## src/rtl/spirose_pkg.sv

```systemverilog
// Shared constants and types for the slice ping-pong RAM FIFO path.
package spirose_pkg;

  localparam int SLICE_WORDS = 256;
  localparam int N_SLICES    = 128;
  localparam int PIX_W       = 24;

  typedef logic [PIX_W-1:0] pixel_t;

  typedef enum logic {FILL, COMMIT} slice_wr_state_t;

endpackage

```

## src/rtl/slice_writer.sv

```systemverilog
// Packs a valid/ready pixel stream into SLICE_WORDS-word slices and drives the slice FIFO write port.
// Writes appear one cycle after acceptance; the stream stalls one cycle per slice and while the FIFO is full.
module slice_writer #(
  parameter int SLICE_WORDS = spirose_pkg::SLICE_WORDS,
  parameter int N_SLICES    = spirose_pkg::N_SLICES,
  parameter int DATA_W      = spirose_pkg::PIX_W
) (
  input  logic              clk,
  input  logic              rst,
  input  logic              pix_valid,
  input  logic [DATA_W-1:0] pix_data,
  input  logic              pix_sof,
  output logic              pix_ready,
  input  logic              fifo_full,
  output logic [7:0]        waddr,
  output logic [DATA_W-1:0] wdata,
  output logic              wenable,
  output logic [7:0]        wslice_number,
  output logic              EOS,
  output logic              sync_err,
  output logic              frame_done
);

  import spirose_pkg::*;

  localparam logic [7:0] LAST_ADDR  = 8'(SLICE_WORDS - 1);
  localparam logic [7:0] LAST_SLICE = 8'(N_SLICES - 1);

  slice_wr_state_t   state_q, state_d;
  logic [7:0]        addr_cnt_q, addr_cnt_d;
  logic [7:0]        slice_cnt_q, slice_cnt_d;
  logic [7:0]        waddr_q, waddr_d;
  logic [DATA_W-1:0] wdata_q, wdata_d;
  logic              wenable_q, wenable_d;
  logic              sync_err_q, sync_err_d;
  logic [7:0]        eff_addr;
  logic              eos_c;
  logic              frame_done_c;
  logic              ready_c;

  always_comb begin
    state_d      = state_q;
    addr_cnt_d   = addr_cnt_q;
    slice_cnt_d  = slice_cnt_q;
    waddr_d      = waddr_q;
    wdata_d      = wdata_q;
    wenable_d    = 1'b0;
    sync_err_d   = 1'b0;
    eff_addr     = addr_cnt_q;
    eos_c        = 1'b0;
    frame_done_c = 1'b0;
    ready_c      = 1'b0;

    case (state_q)
      FILL: begin
        ready_c = 1'b1;
        if (pix_valid) begin
          // SOF snaps both counters to the frame origin before the normal increment.
          if (pix_sof) begin
            eff_addr    = 8'd0;
            slice_cnt_d = 8'd0;
            sync_err_d  = (addr_cnt_q != 8'd0) || (slice_cnt_q != 8'd0);
          end
          waddr_d   = eff_addr;
          wdata_d   = pix_data;
          wenable_d = 1'b1;
          if (eff_addr == LAST_ADDR) begin
            addr_cnt_d = 8'd0;
            state_d    = COMMIT;
          end else begin
            addr_cnt_d = eff_addr + 8'd1;
          end
        end
      end
      COMMIT: begin
        eos_c = ~fifo_full;
        if (!fifo_full) begin
          frame_done_c = (slice_cnt_q == LAST_SLICE);
          slice_cnt_d  = frame_done_c ? 8'd0 : slice_cnt_q + 8'd1;
          state_d      = FILL;
        end
      end
      default: state_d = FILL;
    endcase
  end

  always_ff @(posedge clk) begin
    if (rst) begin
      state_q     <= FILL;
      addr_cnt_q  <= 8'd0;
      slice_cnt_q <= 8'd0;
      waddr_q     <= 8'd0;
      wdata_q     <= '0;
      wenable_q   <= 1'b0;
      sync_err_q  <= 1'b0;
    end else begin
      state_q     <= state_d;
      addr_cnt_q  <= addr_cnt_d;
      slice_cnt_q <= slice_cnt_d;
      waddr_q     <= waddr_d;
      wdata_q     <= wdata_d;
      wenable_q   <= wenable_d;
      sync_err_q  <= sync_err_d;
    end
  end

  assign pix_ready     = ready_c;
  assign waddr         = waddr_q;
  assign wdata         = wdata_q;
  assign wenable       = wenable_q;
  assign wslice_number = slice_cnt_q;
  assign EOS           = eos_c;
  assign sync_err      = sync_err_q;
  assign frame_done    = frame_done_c;

endmodule

```

## config.mk

```make
export PLATFORM = ihp-sg13g2
export DESIGN_NAME = slice_writer
export DESIGN_NICKNAME = d
export VERILOG_FILES = /design/src/rtl/spirose_pkg.sv /design/src/rtl/slice_writer.sv
export SDC_FILE = /design/constraint.sdc
export NUM_CORES = 1
export LEC_CHECK = 0
export BUFFER_PORTS_ARGS = -buffer_cell sg13g2_buf_2
export CAP_MARGIN = 20
export CORE_ASPECT_RATIO = 0.8
export CORE_MARGIN = 20
export CORE_UTILIZATION = 50
export DETAILED_ROUTE_END_ITERATION = 10
export PLACE_DENSITY = 0.78
export SKIP_CTS_REPAIR_TIMING = 1
export SYNTH_ARGS = -nofsm -noshare
export SYNTH_HDL_FRONTEND = slang
export SYNTH_SLANG_ARGS = --single-unit
```

## constraint.sdc

```tcl
create_clock -name clk -period 2 [get_ports clk]
set_input_delay 0.1 -clock clk [delete_from_list [all_inputs] [get_ports clk]]
set_output_delay 0.1 -clock clk [all_outputs]
set_load 0.01 [all_outputs]
```

Word level (Yosys, flattened, before mapping). Cells that the tools add are included.

Output and inout port bits: 45. Bits in registers: 51. Input bits: 29. Memories kept: 0. Bits in read-only memories: 0. RAM bits: 0. Latch bits: 0.

Multiplexer cells: 18. Reductions and logical operators: 7. Shift operators: 0. Multiply operators: 0. Bitwise gates (word level): 4. $add $sub $neg: 2. Equality and inequality tests: 5. Order comparisons: 0. Div/mod/pow operators: 0.

Operators by type and width (count): 2-to-1 mux 8 bit (8); adder 8 x 1 -> 8 bit, second input constant (2); case mux 8 bit (2 select lines) (1); nonzero test 8 bit (2); equality test 8 x 7 -> 1 bit, second input constant (1); equality test 8 bit, second input constant (1); 2-to-1 mux 1 bit (8); != test 2 bit, second input constant (3); NOT 1 bit (4); OR reduction 4 bit (1); AND reduction 3 bit (1); case mux 1 bit (2 select lines) (1); AND reduction 2 bit (1); OR reduction 2 bit (1); logical OR 1 bit (1).

Depth between registers and ports, before layout. Gate-level depths: netlist of run 1.

Depth after elaboration: 7. Mapped depth: 6. Gate-level depth less buffers: 4.

Worst setup path before layout of run 1. Ideal clock, no wire load.

Path type: register to register. Start point: reg slice_cnt_q[1], in the netlist wslice_number[1]. End point: reg slice_cnt_q[6], in the netlist wslice_number[6]. Path slack: 1105 ps. Stages on the path, launching flop included: 5. Period minus slack after synthesis: 895 ps. Buffers on the path: 0. Data arrival time: 770 ps. Path through: dfrbpq_1 -> and4_1 -> nand3_1 -> or3_1 -> a21oi_1.

Word-level cells in the longest chain between the ends: 4.

Ends and longest elaborated chain: start, declared (line slice_writer.sv:31) `logic [7:0] slice_cnt_q, slice_cnt_d;`; start signal, assigned (line slice_writer.sv:99) `slice_cnt_q <= slice_cnt_d;`; adder 8 x 1 -> 8 bit / equality test 8 x 7 -> 1 bit (equally long branches) (line slice_writer.sv:79, slice_writer.sv:78); 2-to-1 mux 8 bit * (line slice_writer.sv:79) `slice_cnt_d = frame_done_c ? 8'd0 : slice_cnt_q + 8'd1;`; 2-to-1 mux 8 bit * (line slice_writer.sv:77) `if (!fifo_full) begin`; case mux 8 bit (2 select lines) * (line slice_writer.sv:54) `case (state_q)`.

Mark *: on every way between the ends. The rest lies on a longest branch, timed or not. The select of a mux whose other input is x is not followed. A chain may end at the register's enable or synchronous reset.

Final worst setup path of run 1.
Start point: reg state_q. End point: reg wdata_q[8], in the netlist wdata[8].

Word-level cells in the longest chain between the ends: 2.

Ends and longest elaborated chain: start, declared (line slice_writer.sv:29) `slice_wr_state_t state_q, state_d;`; start signal, assigned (line slice_writer.sv:97) `state_q <= state_d;`; NOT 1 bit (no line); AND reduction 2 bit (no line); end signal, assigned (line slice_writer.sv:101) `wdata_q <= wdata_d;`; end, declared (line slice_writer.sv:33) `logic [DATA_W-1:0] wdata_q, wdata_d;`.

Every way passes these cells.

==> metrics.md, run 1 <==
| Metric | Value |
|---|---|
| Status | `completed` |
| Post-synthesis cell count | `between 200 and 300` |
| Fin nets | `422` |
| # setup viols final | `0` |
| PnR Total Power | `about 2 mW` |
| Share of layout cells above drive strength 1 | `21.7%` |
| Vias/cell | `5.41` |
| H-tree lvl count | `3` |
| Filler Cell Count | `460` |
| Peak supply drop | `0.00583 V` |
| Seq pwr share | `73.0%` |
| DP Wirelength | `~7100 um` |
| CTS Buf Count | `9` |
| Die Area | `between 15000 and 20000 um^2` |
| RePlAce Congestion | `0.552` |
| Sequential-to-total area share from yosys stat | `57.7%` |
| DR WL/cell | `22.3 um` |
| Setup_tns | `0 ns` |
| Max Fanout on Critical Path | `8` |
| Synthesized area | `4330 um^2` |
| Avg Cell Area, Syn | `17.0 um^2` |
| Hold depth | `3` |
| Largest net degree at the start of global routing | `9` |
| Clk pin slew, worst setup/hold paths | `0.05 ns` |
| Worst hold path type | `primary input to flop` |
| Grt Metal4 use | `0%` |
| Hold Fails Final Rpt | `0` |
| Total wire length | `8850 um` |
| Slew @ Worst Pin | `about 0.3 ns` |
| Drt initial violations | `74` |
| Worst Reg-to-Reg Cells | `6` |
| Post-DRT Antenna Nets | `0` |
| Clock Power Share | `approximately a fifth` |
| Vias | `2141` |
| Tmin final | `1.30 ns` |
| CP startpoint kind | `flop` |
| Dpl cells | `382` |
| Crit share post-route | `65.2%` |
| Maxcap violations | `0` |
| Busiest grt layer | `Metal2` |
| Hold WS | `0.0251 ns` |
| Clock latency on the worst-skew pair | `0.24 ns` |
| Count of pins over their slew limit | `0` |
| P_sw | `between 0.3 and 0.4 mW` |
| Combinational power share | `6.3%` |
| Internal power | `1.63 mW` |
| Initial antenna violation count | `0` |
| Power Dens Cells | `353 nW/um^2` |
| Die width | `between 100 and 150 um` |
| Sw Ratio | `16.1%` |
| RSZ-0062 raised after global routing | `false` |
| Crit Path Class | `flop to flop` |
| Starting Density | `a little over half` |
| Synth cell types | `30` |
| Slew Limit Headroom | `roughly 88%` |
| Cell row count | `21` |
| Buffers added on ports | `73` |
| Clk_skew | `~0.0053 ns` |
| Top Ports | `74` |
| Final non-filler cell total | `396` |
| Max-fanout violation count | `0` |
| CP Data Arrival Time | `roughly 1.4 ns` |
| GR Overflow Total | `0` |
| Synth Register Bits | `51` |
| Grt Metal3 use | `~11%` |
| 1st-pass router iterations | `6` |
| Sink Count | `a little over 50` |
| DRC violations left | `0` |
| Clk root buf | `buf_4` |
| P&R area growth vs syn | `27.2%` |
| Req. time, crit path | `2.11 ns` |
| First-pass GRT wire length | `14400 um` |
| Core ar. | `8230 um^2` |
| CTS tree | `done` |
| Tapcell Cnt | `0` |
| Die Span Y | `123 um` |
| Clk buf depth | `2` |
| Vias in the first global route | `2219` |
| Metal2 usage | `17.8%` |
| Diodes inserted | `0` |
| Worst setup margin | `0.696 ns` |
| Pleak | `186 nW` |
| Yosys warnings | `1` |
| Gr usage total | `7.13%` |
| DP Worst Slack | `approximately 0.72 ns` |
| CP endpoint kind | `flop` |
| Fmax | `around 770 MHz` |
==> sequential cells by signal (all words and copies together) (netlist names) <==
register / cells
waddr: 8
sync_err: 1
wdata: 24
wenable: 1
wslice_number: 8
addr_cnt_q: 8
state_q: 1
==> Yosys cell counts <==
cell type / count / area (um^2)
nand2_1: 60 / 435
dfrbpq_1: 51 / 2500
a21oi_1: 45 / 408
nor2_1: 11 / 79.8
buf_1: 9 / 65.3
nand3b_1: 8 / 102
o21ai_1: 8 / 72.6
buf_2: 6 / 54.4
inv_1: 6 / 32.7
nand4_1: 6 / 65.3
nand3_1: 5 / 45.4
nor3_1: 5 / 45.4
a22oi_1: 4 / 43.4
nor4_1: 4 / 43.5
and3_1: 3 / 38.1
and4_1: 3 / 43.5
buf_4: 3 / 43.5
or3_1: 3 / 38.1
and2_1: 2 / 18.1
nand2b_1: 2 / 18.1
nor2b_1: 2 / 18.1
mux2_1: 1 / 18.1
nand2_2: 1 / 10.9
nand2b_2: 1 / 14.5
nor2_2: 1 / 10.9
nor4_2: 1 / 21.8
or2_1: 1 / 9.07
tiehi: 1 / 7.26
xnor2_1: 1 / 14.5
xor2_1: 1 / 14.5
==> power by group through the flow <==
stage               combinational [mW]  clock [mW]  sequential, mW
floorplan                       0.0621           0            1.44
global placement                 0.119           0            1.44
detailed placement               0.123           0            1.44
CTS                              0.123       0.414            1.42
global route                     0.139       0.453            1.42
finish                           0.123       0.401            1.42
==> cell families after synthesis <==
| family | Yosys count | share of synthesized area, % |
|---|---|---|
| AO/OA/AOI/OAI | 57 | 12.1 |
| XOR/XNOR | 2 | 0.670 |
| buffers and inverters | 24 | 4.52 |
| flip-flops | 51 | 57.7 |
| multiplexers | 1 | 0.419 |
| other | 1 | 0.168 |
| AND/OR/NAND/NOR | 119 | 24.4 |
==> final cells by class <==
class	instances	area, um^2	share of cell area [%]
flip-flops and latches	51	2500	45.3
multi-input cells	179	1630	29.6
repair buffers	95	822	14.9
tie cells	51	370	6.72
clock buffers	9	131	2.37
inverters	6	32.7	0.593
clock inverters	5	27.2	0.494
==> path summary, 6_finish.rpt <==
check                    from       end  slack, ns
setup / recovery      state_q  wdata[8]       0.70
setup reg to reg      state_q  wdata[8]       0.70
hold / removal    pix_data[7]  wdata[7]       0.03
hold reg to reg      wdata[2]  wdata[2]       0.30
==> per-layer routing <==
metal / vias to the layer above / routed length [um]
Metal1: 1134 / -
Metal2: 974 / 4620
Metal3: 33 / 4090
Metal4: 0 / 143
Metal5: - / 0
==> cells in the final DEF, fill, tap and decap left out, drive strengths merged, types with 2 or more instances in the layout <==
cell type  synthesis  final
buf               18    104
nand2             61     61
dfrbpq            51     51
tiehi              1     51
a21oi             45     45
nor2              12     12
inv                6     11
nand3b             8      8
o21ai              8      8
nand4              6      6
nor3               5      5
nand3              5      5
nor4               5      5
a22oi              4      4
and4               3      3
or3                3      3
and3               3      3
nand2b             3      3
nor2b              2      2
and2               2      2
==> worst max-delay path, cell delays in order (launching register included) <==
cell and delay [ns]:
dfrbpq_1 0.25, nand2b_2 0.15, buf_1 0.18, buf_1 0.21, buf_1 0.20, nand2_1 0.09, a21oi_1 0.10
==> per-stage QoR <==
stage               instance area (um^2)  util [%]
global placement                    5350      65.0
CTS                                 5510      67.0
floorplan                           4690         -
global route                        5510      67.0
detailed placement                  5350      65.0
finish                              5510      67.0
Note: power is estimated with default switching activity, not from simulation.
==> run 2: changes to the inputs <==
==> constraint.sdc (replaced) <==
create_clock -name clk -period 1.2 [get_ports clk]
set_input_delay 0.06 -clock clk [delete_from_list [all_inputs] [get_ports clk]]
set_output_delay 0.06 -clock clk [all_outputs]
set_load 0.01 [all_outputs]
==> run 2 against run 1 <==
Sequential power is 66% higher; clock skew is 0.0021 ns higher; first-iteration DRC count stayed put; highest routed layer unchanged; critical endpoint is now frame_done; clock power is 61% higher; die area stayed put.
==> metrics.md, run 2 (same netlist as run 1, synthesis figures left out) <==
| Metric | Value |
|---|---|
| Diodes inserted | `0 (unchanged)` |
| Tmin final | `1.11 ns` |
| Most frequent cells in the layout | `buf_2 (76), nand2_1 (60), tiehi (51), dfrbpq_1 (49), a21oi_1 (45) (was buf_2 (73), nand2_1 (60), dfrbpq_1 (51), tiehi (51), a21oi_1 (45))` |
| Clock Power Share | `19.7% (was 20.6%)` |
| Final Core Density | `72.6% (was 67.0%)` |
| Vias in the first global route | `2134 (was 2219)` |
| Vias/cell | `5.04 (was 5.41)` |
| Buf/Inv on CP | `1 (was 3)` |
| RSZ-0062 raised after global routing | `false (unchanged)` |
| Clock latency on the worst-skew pair | `0.23 ns (was 0.24 ns)` |
| Worst hold path type | `primary input to flop (unchanged)` |
| Gr usage total | `6.62% (was 7.13%)` |
| GR Overflow Total | `0 (unchanged)` |
| Hold depth | `3 (unchanged)` |
| Crit share post-route | `slightly above 90%` |
| Slew @ Worst Pin | `0.297 ns (was 0.306 ns)` |
| Worst Reg-to-Reg Cells | `4 (was 6)` |
| CP Data Arrival Time | `1.05 ns (was 1.41 ns)` |
| Clk root buf | `buf_4 (unchanged)` |
| Crit path max-delay cell type | `dfrbpq_1 (unchanged)` |
| Critical path's largest stage delay | `0.23 ns (was 0.25 ns)` |
| Hold Fails Final Rpt | `0 (unchanged)` |
| Die Span Y | `123 um (unchanged)` |
| Starting Density | `52.6% (unchanged)` |
| Register Area | `2500 um^2 (about the same)` |
| CTS tree | `done (unchanged)` |
| CP startpoint kind | `flop (unchanged)` |
| Die Area | `17800 um^2 (unchanged)` |
| Hold Path Origin | `fifo_full (was pix_data[7])` |
| Pleak | `177 nW (was 186 nW)` |
| FF-to-FF End | `wdata[6] (was wdata[8])` |
| CP endpoint kind | `output pin (was flop)` |
| # setup viols final | `0 (unchanged)` |
| Filler Cell Count | `379 (was 460)` |
| Die width | `144 um (unchanged)` |
| Max reg flops | `24 (unchanged)` |
| P&R area growth vs syn | `38.0% (was 27.2%)` |
| Sink Count | `51 (unchanged)` |
| WHS Endpoint | `state_q (was wdata[7])` |
| Maxcap violations | `0 (unchanged)` |
| RR Startpoint | `state_q (unchanged)` |
| Buffers added on ports | `73 (unchanged)` |
| Power Dens Cells | `547 nW/um^2 (was 353 nW/um^2)` |
| DP Worst Slack | `0.211 ns (was 0.718 ns)` |
| Slew Limit Headroom | `88.2% (was 87.8%)` |
| P_sw | `0.502 mW (was 0.312 mW)` |
| CTS Buf Count | `9 (unchanged)` |
| Sw Ratio | `15.4% (was 16.1%)` |
| 1st-pass router iterations | `4 (was 6)` |
| Fmax | `902 MHz` |
| Register-to-register setup slack | `0.20 ns (was 0.70 ns)` |
| Drt initial violations | `74 (unchanged)` |
| Setup_tns | `0 ns (unchanged)` |
| Crit Path Class | `flop to output pin (was flop to flop)` |
| Peak supply drop | `0.00849 V (was 0.00583 V)` |
| Cell row count | `21 (unchanged)` |
| Seq pwr share | `72.3% (was 73.0%)` |
| Req. time, crit path | `1.14 ns (was 2.11 ns)` |
| Total wire length | `8790 um (was 8850 um)` |
| Internal power | `2.77 mW (was 1.63 mW)` |
| Post-DRT Antenna Nets | `0 (unchanged)` |
| Hold WS | `0.0227 ns (was 0.0251 ns)` |
| Combinational power share | `8.0% (was 6.3%)` |
| Clk pin slew, worst setup/hold paths | `0.05 ns (about the same)` |
| RePlAce Congestion | `0.564 (was 0.552)` |
| Vias | `2156 (was 2141)` |
| Share of layout cells above drive strength 1 | `21.3% (was 21.7%)` |
| H-tree lvl count | `3 (unchanged)` |
| Clk buf depth | `2 (unchanged)` |
| Clk_skew | `0.00735 ns (was 0.00526 ns)` |
| Worst path cell trace | `and4_1 -> nand4_1 -> nor3_1 -> buf_2 (was nand2b_2 -> buf_1 -> buf_1 -> buf_1 -> nand2_1 -> a21oi_1)` |
| Initial antenna violation count | `0 (unchanged)` |
| First-pass GRT wire length | `13300 um (was 14400 um)` |
| Tapcell Cnt | `0 (unchanged)` |
| Worst setup margin | `0.0908 ns (was 0.696 ns)` |
| Max Fanout on Critical Path | `5 (was 8)` |
| Largest net degree at the start of global routing | `9 (unchanged)` |
| Top Ports | `74 (unchanged)` |
| Multi-input gate area | `1630 um^2 (unchanged)` |
| DP Wirelength | `6800 um (was 7120 um)` |
| Fin nets | `454 (was 422)` |
| Delay-heaviest family, CP | `simple AND/OR/NAND/NOR gates (was buffers and inverters)` |
| Max-fanout violation count | `0 (unchanged)` |
| Most common cell after layout, fill and taps aside | `buf_2 (unchanged)` |
| DRC violations left | `0 (unchanged)` |
| Count of pins over their slew limit | `0 (unchanged)` |
| DR WL/cell | `20.5 um (was 22.3 um)` |
| Status | `completed (unchanged)` |
| Core ar. | `8230 um^2 (unchanged)` |
[run 2: layer usage]
metal   vias up  wire length [um]  track usage [%]
Metal1     1207                 -                -
Metal2      923              4700             16.0
Metal3       26              3970             11.1
Metal4        0               118                0
Metal5        -                 0                0
[run 2: final cells by class]
cell class | instances | area share [%]
Sequential cell | 51 | 41.9
Multi-Input combinational cell | 179 | 27.3
Timing Repair Buffer | 127 | 21.5
Tie cell | 51 | 6.19
Clock buffer | 9 | 2.19
Inverter | 6 | 0.546
Clock inverter | 5 | 0.455
[run 2: worst max-delay path by stage]
stage                     startpoint                to  slack [ns]  depth (start not counted)
floorplan           wslice_number[1]  wslice_number[6]        0.30                          4
global placement       addr_cnt_q[0]     addr_cnt_q[7]        0.25                          4
detailed placement           state_q          wdata[6]        0.21                          4
CTS                 wslice_number[2]        frame_done        0.05                          4
global route        wslice_number[1]        frame_done        0.02                          4
finish              wslice_number[1]        frame_done        0.09                          4
[run 2: power by group through the flow]
stage | Combinational (mW) | Clock, mW | Sequential [mW]
floorplan | 0.104 | 0 | 2.40
global placement | 0.207 | 0 | 2.39
detailed placement | 0.210 | 0 | 2.39
CTS | 0.210 | 0.671 | 2.36
global route | 0.290 | 0.736 | 2.36
finish | 0.261 | 0.644 | 2.36
[run 2: worst min-delay path: cells and delay by family]
family                 cells  cell delay [ns]
AND/OR/NAND/NOR            1             0.04
AO/OA/AOI/OAI              1             0.06
buffers and inverters      1             0.07
[run 2: metrics by stage]
stage | area, um^2 | std cells | power [mW]
detailed placement | 5410 | 389 | 2.60
global route | 5980 | 428 | 3.39
CTS | 5570 | 403 | 3.24
global placement | 5410 | 389 | 2.60
finish | 5980 | 428 | 3.27
floorplan | 4690 | 305 | 2.51
==> run 3: changes to the inputs <==
--- a/config.mk
+++ b/config.mk
@@ -5,13 +5,15 @@
 export SDC_FILE = /design/constraint.sdc
 export NUM_CORES = 1
 export LEC_CHECK = 0
+export ABC_AREA = 1
 export BUFFER_PORTS_ARGS = -buffer_cell sg13g2_buf_2
 export CAP_MARGIN = 20
 export CORE_ASPECT_RATIO = 0.8
 export CORE_MARGIN = 20
 export CORE_UTILIZATION = 50
 export DETAILED_ROUTE_END_ITERATION = 10
-export PLACE_DENSITY = 0.78
+export GPL_ROUTABILITY_DRIVEN = 0
+export PLACE_DENSITY = 0.79
 export SKIP_CTS_REPAIR_TIMING = 1
 export SYNTH_ARGS = -nofsm -noshare
 export SYNTH_HDL_FRONTEND = slang
==> run 3 against run 2 <==
Non-clock buffer count decreased by 27; global-route usage increased by 0.12 points; setup slack better by 0.037 ns; clock power increased by 1%; via count is 5.4% lower; power rose by 0.60%; largest power group unchanged; highest routed layer unchanged; hold slack improved by 0.0054 ns; fmax grew 3.5%; flip-flop and latch count unchanged.
==> metrics.md, run 3 <==
| Metric | Value |
|---|---|
| Vias in the first global route | `2105 (was 2134)` |
| Die Area | `17400 um^2 (was 17800 um^2)` |
| Initial antenna violation count | `0 (unchanged)` |
| Multiplexer share of the synthesized area | `0% (was 0.419%)` |
| Slew Limit Headroom | `92.1% (was 88.2%)` |
| Post-Place Cell Area | `5290 um^2 (was 5410 um^2)` |
| Share of the synthesized area in the top cell type | `59.4% (was 57.7%)` |
| Main combinational cell family by area after synthesis | `compound AO/OA/AOI/OAI gates (was simple AND/OR/NAND/NOR gates)` |
| Tmin final | `1.07 ns (was 1.11 ns)` |
| Post-DRT Antenna Nets | `0 (unchanged)` |
| Synth top cells by count | `dfrbpq_1 (51), inv_1 (47), a21oi_1 (45) (was nand2_1 (60), dfrbpq_1 (51), a21oi_1 (45))` |
| Max Fanout on Critical Path | `4 (was 5)` |
| Die Span Y | `122 um (was 123 um)` |
| Dominant cell type by area after synthesis | `dfrbpq_1 (unchanged)` |
| DP Worst Slack | `0.132 ns (was 0.211 ns)` |
| Worst setup margin | `0.128 ns (was 0.0908 ns)` |
| Vias | `2039 (was 2156)` |
| Clk buf depth | `2 (unchanged)` |
| Fin nets | `442 (was 454)` |
| Count of pins over their slew limit | `0 (unchanged)` |
| Crit share post-route | `89.3% (was 92.4%)` |
| Post-synthesis compound-gate area fraction | `17.2% (was 12.1%)` |
| Max-fanout violation count | `0 (unchanged)` |
| Die width | `143 um (was 144 um)` |
| CP startpoint kind | `flop (unchanged)` |
| Tapcell Cnt | `0 (unchanged)` |
| Top Ports | `74 (unchanged)` |
| Most frequent cells in the layout | `buf_2 (73), inv_1 (52), dfrbpq_1 (51), tiehi (51), a21oi_1 (45) (was buf_2 (76), nand2_1 (60), tiehi (51), dfrbpq_1 (49), a21oi_1 (45))` |
| Post-synthesis cell count | `265 (was 255)` |
| Max reg flops | `24 (unchanged)` |
| Fmax | `933 MHz (was 902 MHz)` |
| DRC violations left | `0 (unchanged)` |
| Buf/Inv on CP | `1 (unchanged)` |
| GR Overflow Total | `0 (unchanged)` |
| Largest net degree at the start of global routing | `9 (unchanged)` |
| # setup viols final | `0 (unchanged)` |
| Slew @ Worst Pin | `0.198 ns (was 0.297 ns)` |
| Simple-gate portion of the synthesized area | `14.4% (was 24.4%)` |
| Synthesized area | `4210 um^2 (was 4330 um^2)` |
| Diodes inserted | `0 (unchanged)` |
| CTS tree | `done (unchanged)` |
| H-tree lvl count | `3 (unchanged)` |
| Worst path cell trace | `inv_1 -> nor2_1 -> nand3_1 -> nor3_1 -> nand2_1 -> a21oi_1 (was and4_1 -> nand4_1 -> nor3_1 -> buf_2)` |
| Most used DFF post-synth | `dfrbpq_1 (unchanged)` |
| Clk_skew | `0.00494 ns (was 0.00735 ns)` |
| Starting Density | `54.4% (was 52.6%)` |
| Sequential-to-total area share from yosys stat | `59.4% (was 57.7%)` |
| XOR/XNOR share of the synthesized area | `0% (was 0.670%)` |
| Final non-filler cell total | `416 (was 428)` |
| DR WL/cell | `20.1 um (was 20.5 um)` |
| Vias/cell | `4.90 (was 5.04)` |
| Crit path max-delay cell type | `nor3_1 (was dfrbpq_1)` |
| Share of layout cells above drive strength 1 | `20.9% (was 21.3%)` |
| Dpl cells | `398 (was 389)` |
| Total wire length | `8370 um (was 8790 um)` |
| Worst hold path type | `primary input to flop (unchanged)` |
| Pleak | `162 nW (was 177 nW)` |
| Critical path's largest stage delay | `0.20 ns (was 0.23 ns)` |
| Cell row count | `20 (was 21)` |
| Core ar. | `7730 um^2 (was 8230 um^2)` |
| Hold WS | `0.0281 ns (was 0.0227 ns)` |
| Sink Count | `51 (unchanged)` |
| CTS Buf Count | `9 (unchanged)` |
| Clock latency on the worst-skew pair | `0.23 ns (about the same)` |
| Setup_tns | `0 ns (unchanged)` |
| Maxcap violations | `0 (unchanged)` |
| Power Dens Cells | `598 nW/um^2 (was 547 nW/um^2)` |
| Top cells by area, synth | `dfrbpq_1 (59%), a21oi_1 (9.7%), o21ai_1 (6.7%) (was dfrbpq_1 (58%), nand2_1 (10%), a21oi_1 (9.4%))` |
| Req. time, crit path | `1.31 ns (was 1.14 ns)` |
| Hold Fails Final Rpt | `0 (unchanged)` |
| Peak supply drop | `0.00627 V (was 0.00849 V)` |
| CP Data Arrival Time | `1.18 ns (was 1.05 ns)` |
| 1st-pass router iterations | `4 (unchanged)` |
| DP Wirelength | `6860 um (was 6800 um)` |
| Most common cell in the netlist | `dfrbpq_1 (was nand2_1)` |
| Yosys warnings | `1 (unchanged)` |
| Design area | `5500 um^2 (was 5980 um^2)` |
| P&R area growth vs syn | `30.7% (was 38.0%)` |
| RSZ-0062 raised after global routing | `false (unchanged)` |
| Avg Cell Area, Syn | `15.9 um^2 (was 17.0 um^2)` |
| Synth cell types | `21 (was 30)` |
| Status | `completed (unchanged)` |
| Clk pin slew, worst setup/hold paths | `0.05 ns (about the same)` |
| Synth Register Bits | `51 (unchanged)` |
| Delay-heaviest family, CP | `simple AND/OR/NAND/NOR gates (unchanged)` |
| Clk root buf | `buf_4 (unchanged)` |
| Crit Path Class | `flop to flop (was flop to output pin)` |
| Drt initial violations | `103 (was 74)` |
| First-pass GRT wire length | `13000 um (was 13300 um)` |
| CP endpoint kind | `flop (was output pin)` |
| Buffers added on ports | `73 (unchanged)` |
| Most common cell after layout, fill and taps aside | `buf_2 (unchanged)` |
| Gr usage total | `6.74% (was 6.62%)` |
==> run 3: logic make-up after synthesis <==
| logic type | Yosys count |
|---|---|
| other | 1 |
| and+or+nand+nor | 73 |
| buffers and inverters | 61 |
| DFF | 51 |
| AOI/OAI and AO/OA | 79 |
==> run 3: per-stage QoR <==
step	power, mW	utilization [%]
2_1_floorplan	2.54	-
3_3_place_gp	2.66	68.5
5_1_grt	3.40	71.2
4_1_cts	3.30	70.5
6_report	3.29	71.2
3_5_place_dp	2.66	68.5
==> run 3: layout make-up <==
class / instances / area [um^2]
Clock inverter: 5 / 27.2
Tie cell: 51 / 370
Multi-Input combinational cell: 152 / 1340
Inverter: 48 / 267
Fill cell: 395 / 2230
Clock buffer: 9 / 131
Sequential cell: 51 / 2500
Timing Repair Buffer: 100 / 867
==> run 3: power breakdown <==
part           switching (mW)  total (mW)  internal, mW
Sequential             0.0223        2.39          2.37
Clock                   0.363       0.652         0.289
Combinational           0.145       0.244        0.0996
Total                   0.530        3.29          2.76
==> run 3: final timing paths <==
kind / slack (ns) / endpoint / from / cells after the start
max reg2reg: 0.13 / state_q / addr_cnt_q[1] / 6
min: 0.03 / wdata[3] / pix_data[3] / 3
min reg2reg: 0.29 / wdata[3] / wdata[3] / 2
max: 0.13 / state_q / addr_cnt_q[1] / 6
==> run 3: routing by layer <==
metal,up-vias,wire length [um],track usage (%)
Metal5,-,0,0
Metal4,0,96,0
Metal3,23,3700,10.9
Metal2,864,4580,16.8
Metal1,1152,-,-
==> run 3: worst min-delay path: cells and delay by family <==
family	cells	cell delay (ns)
buffers and inverters	1	0.06
AOI/OAI and AO/OA	2	0.12
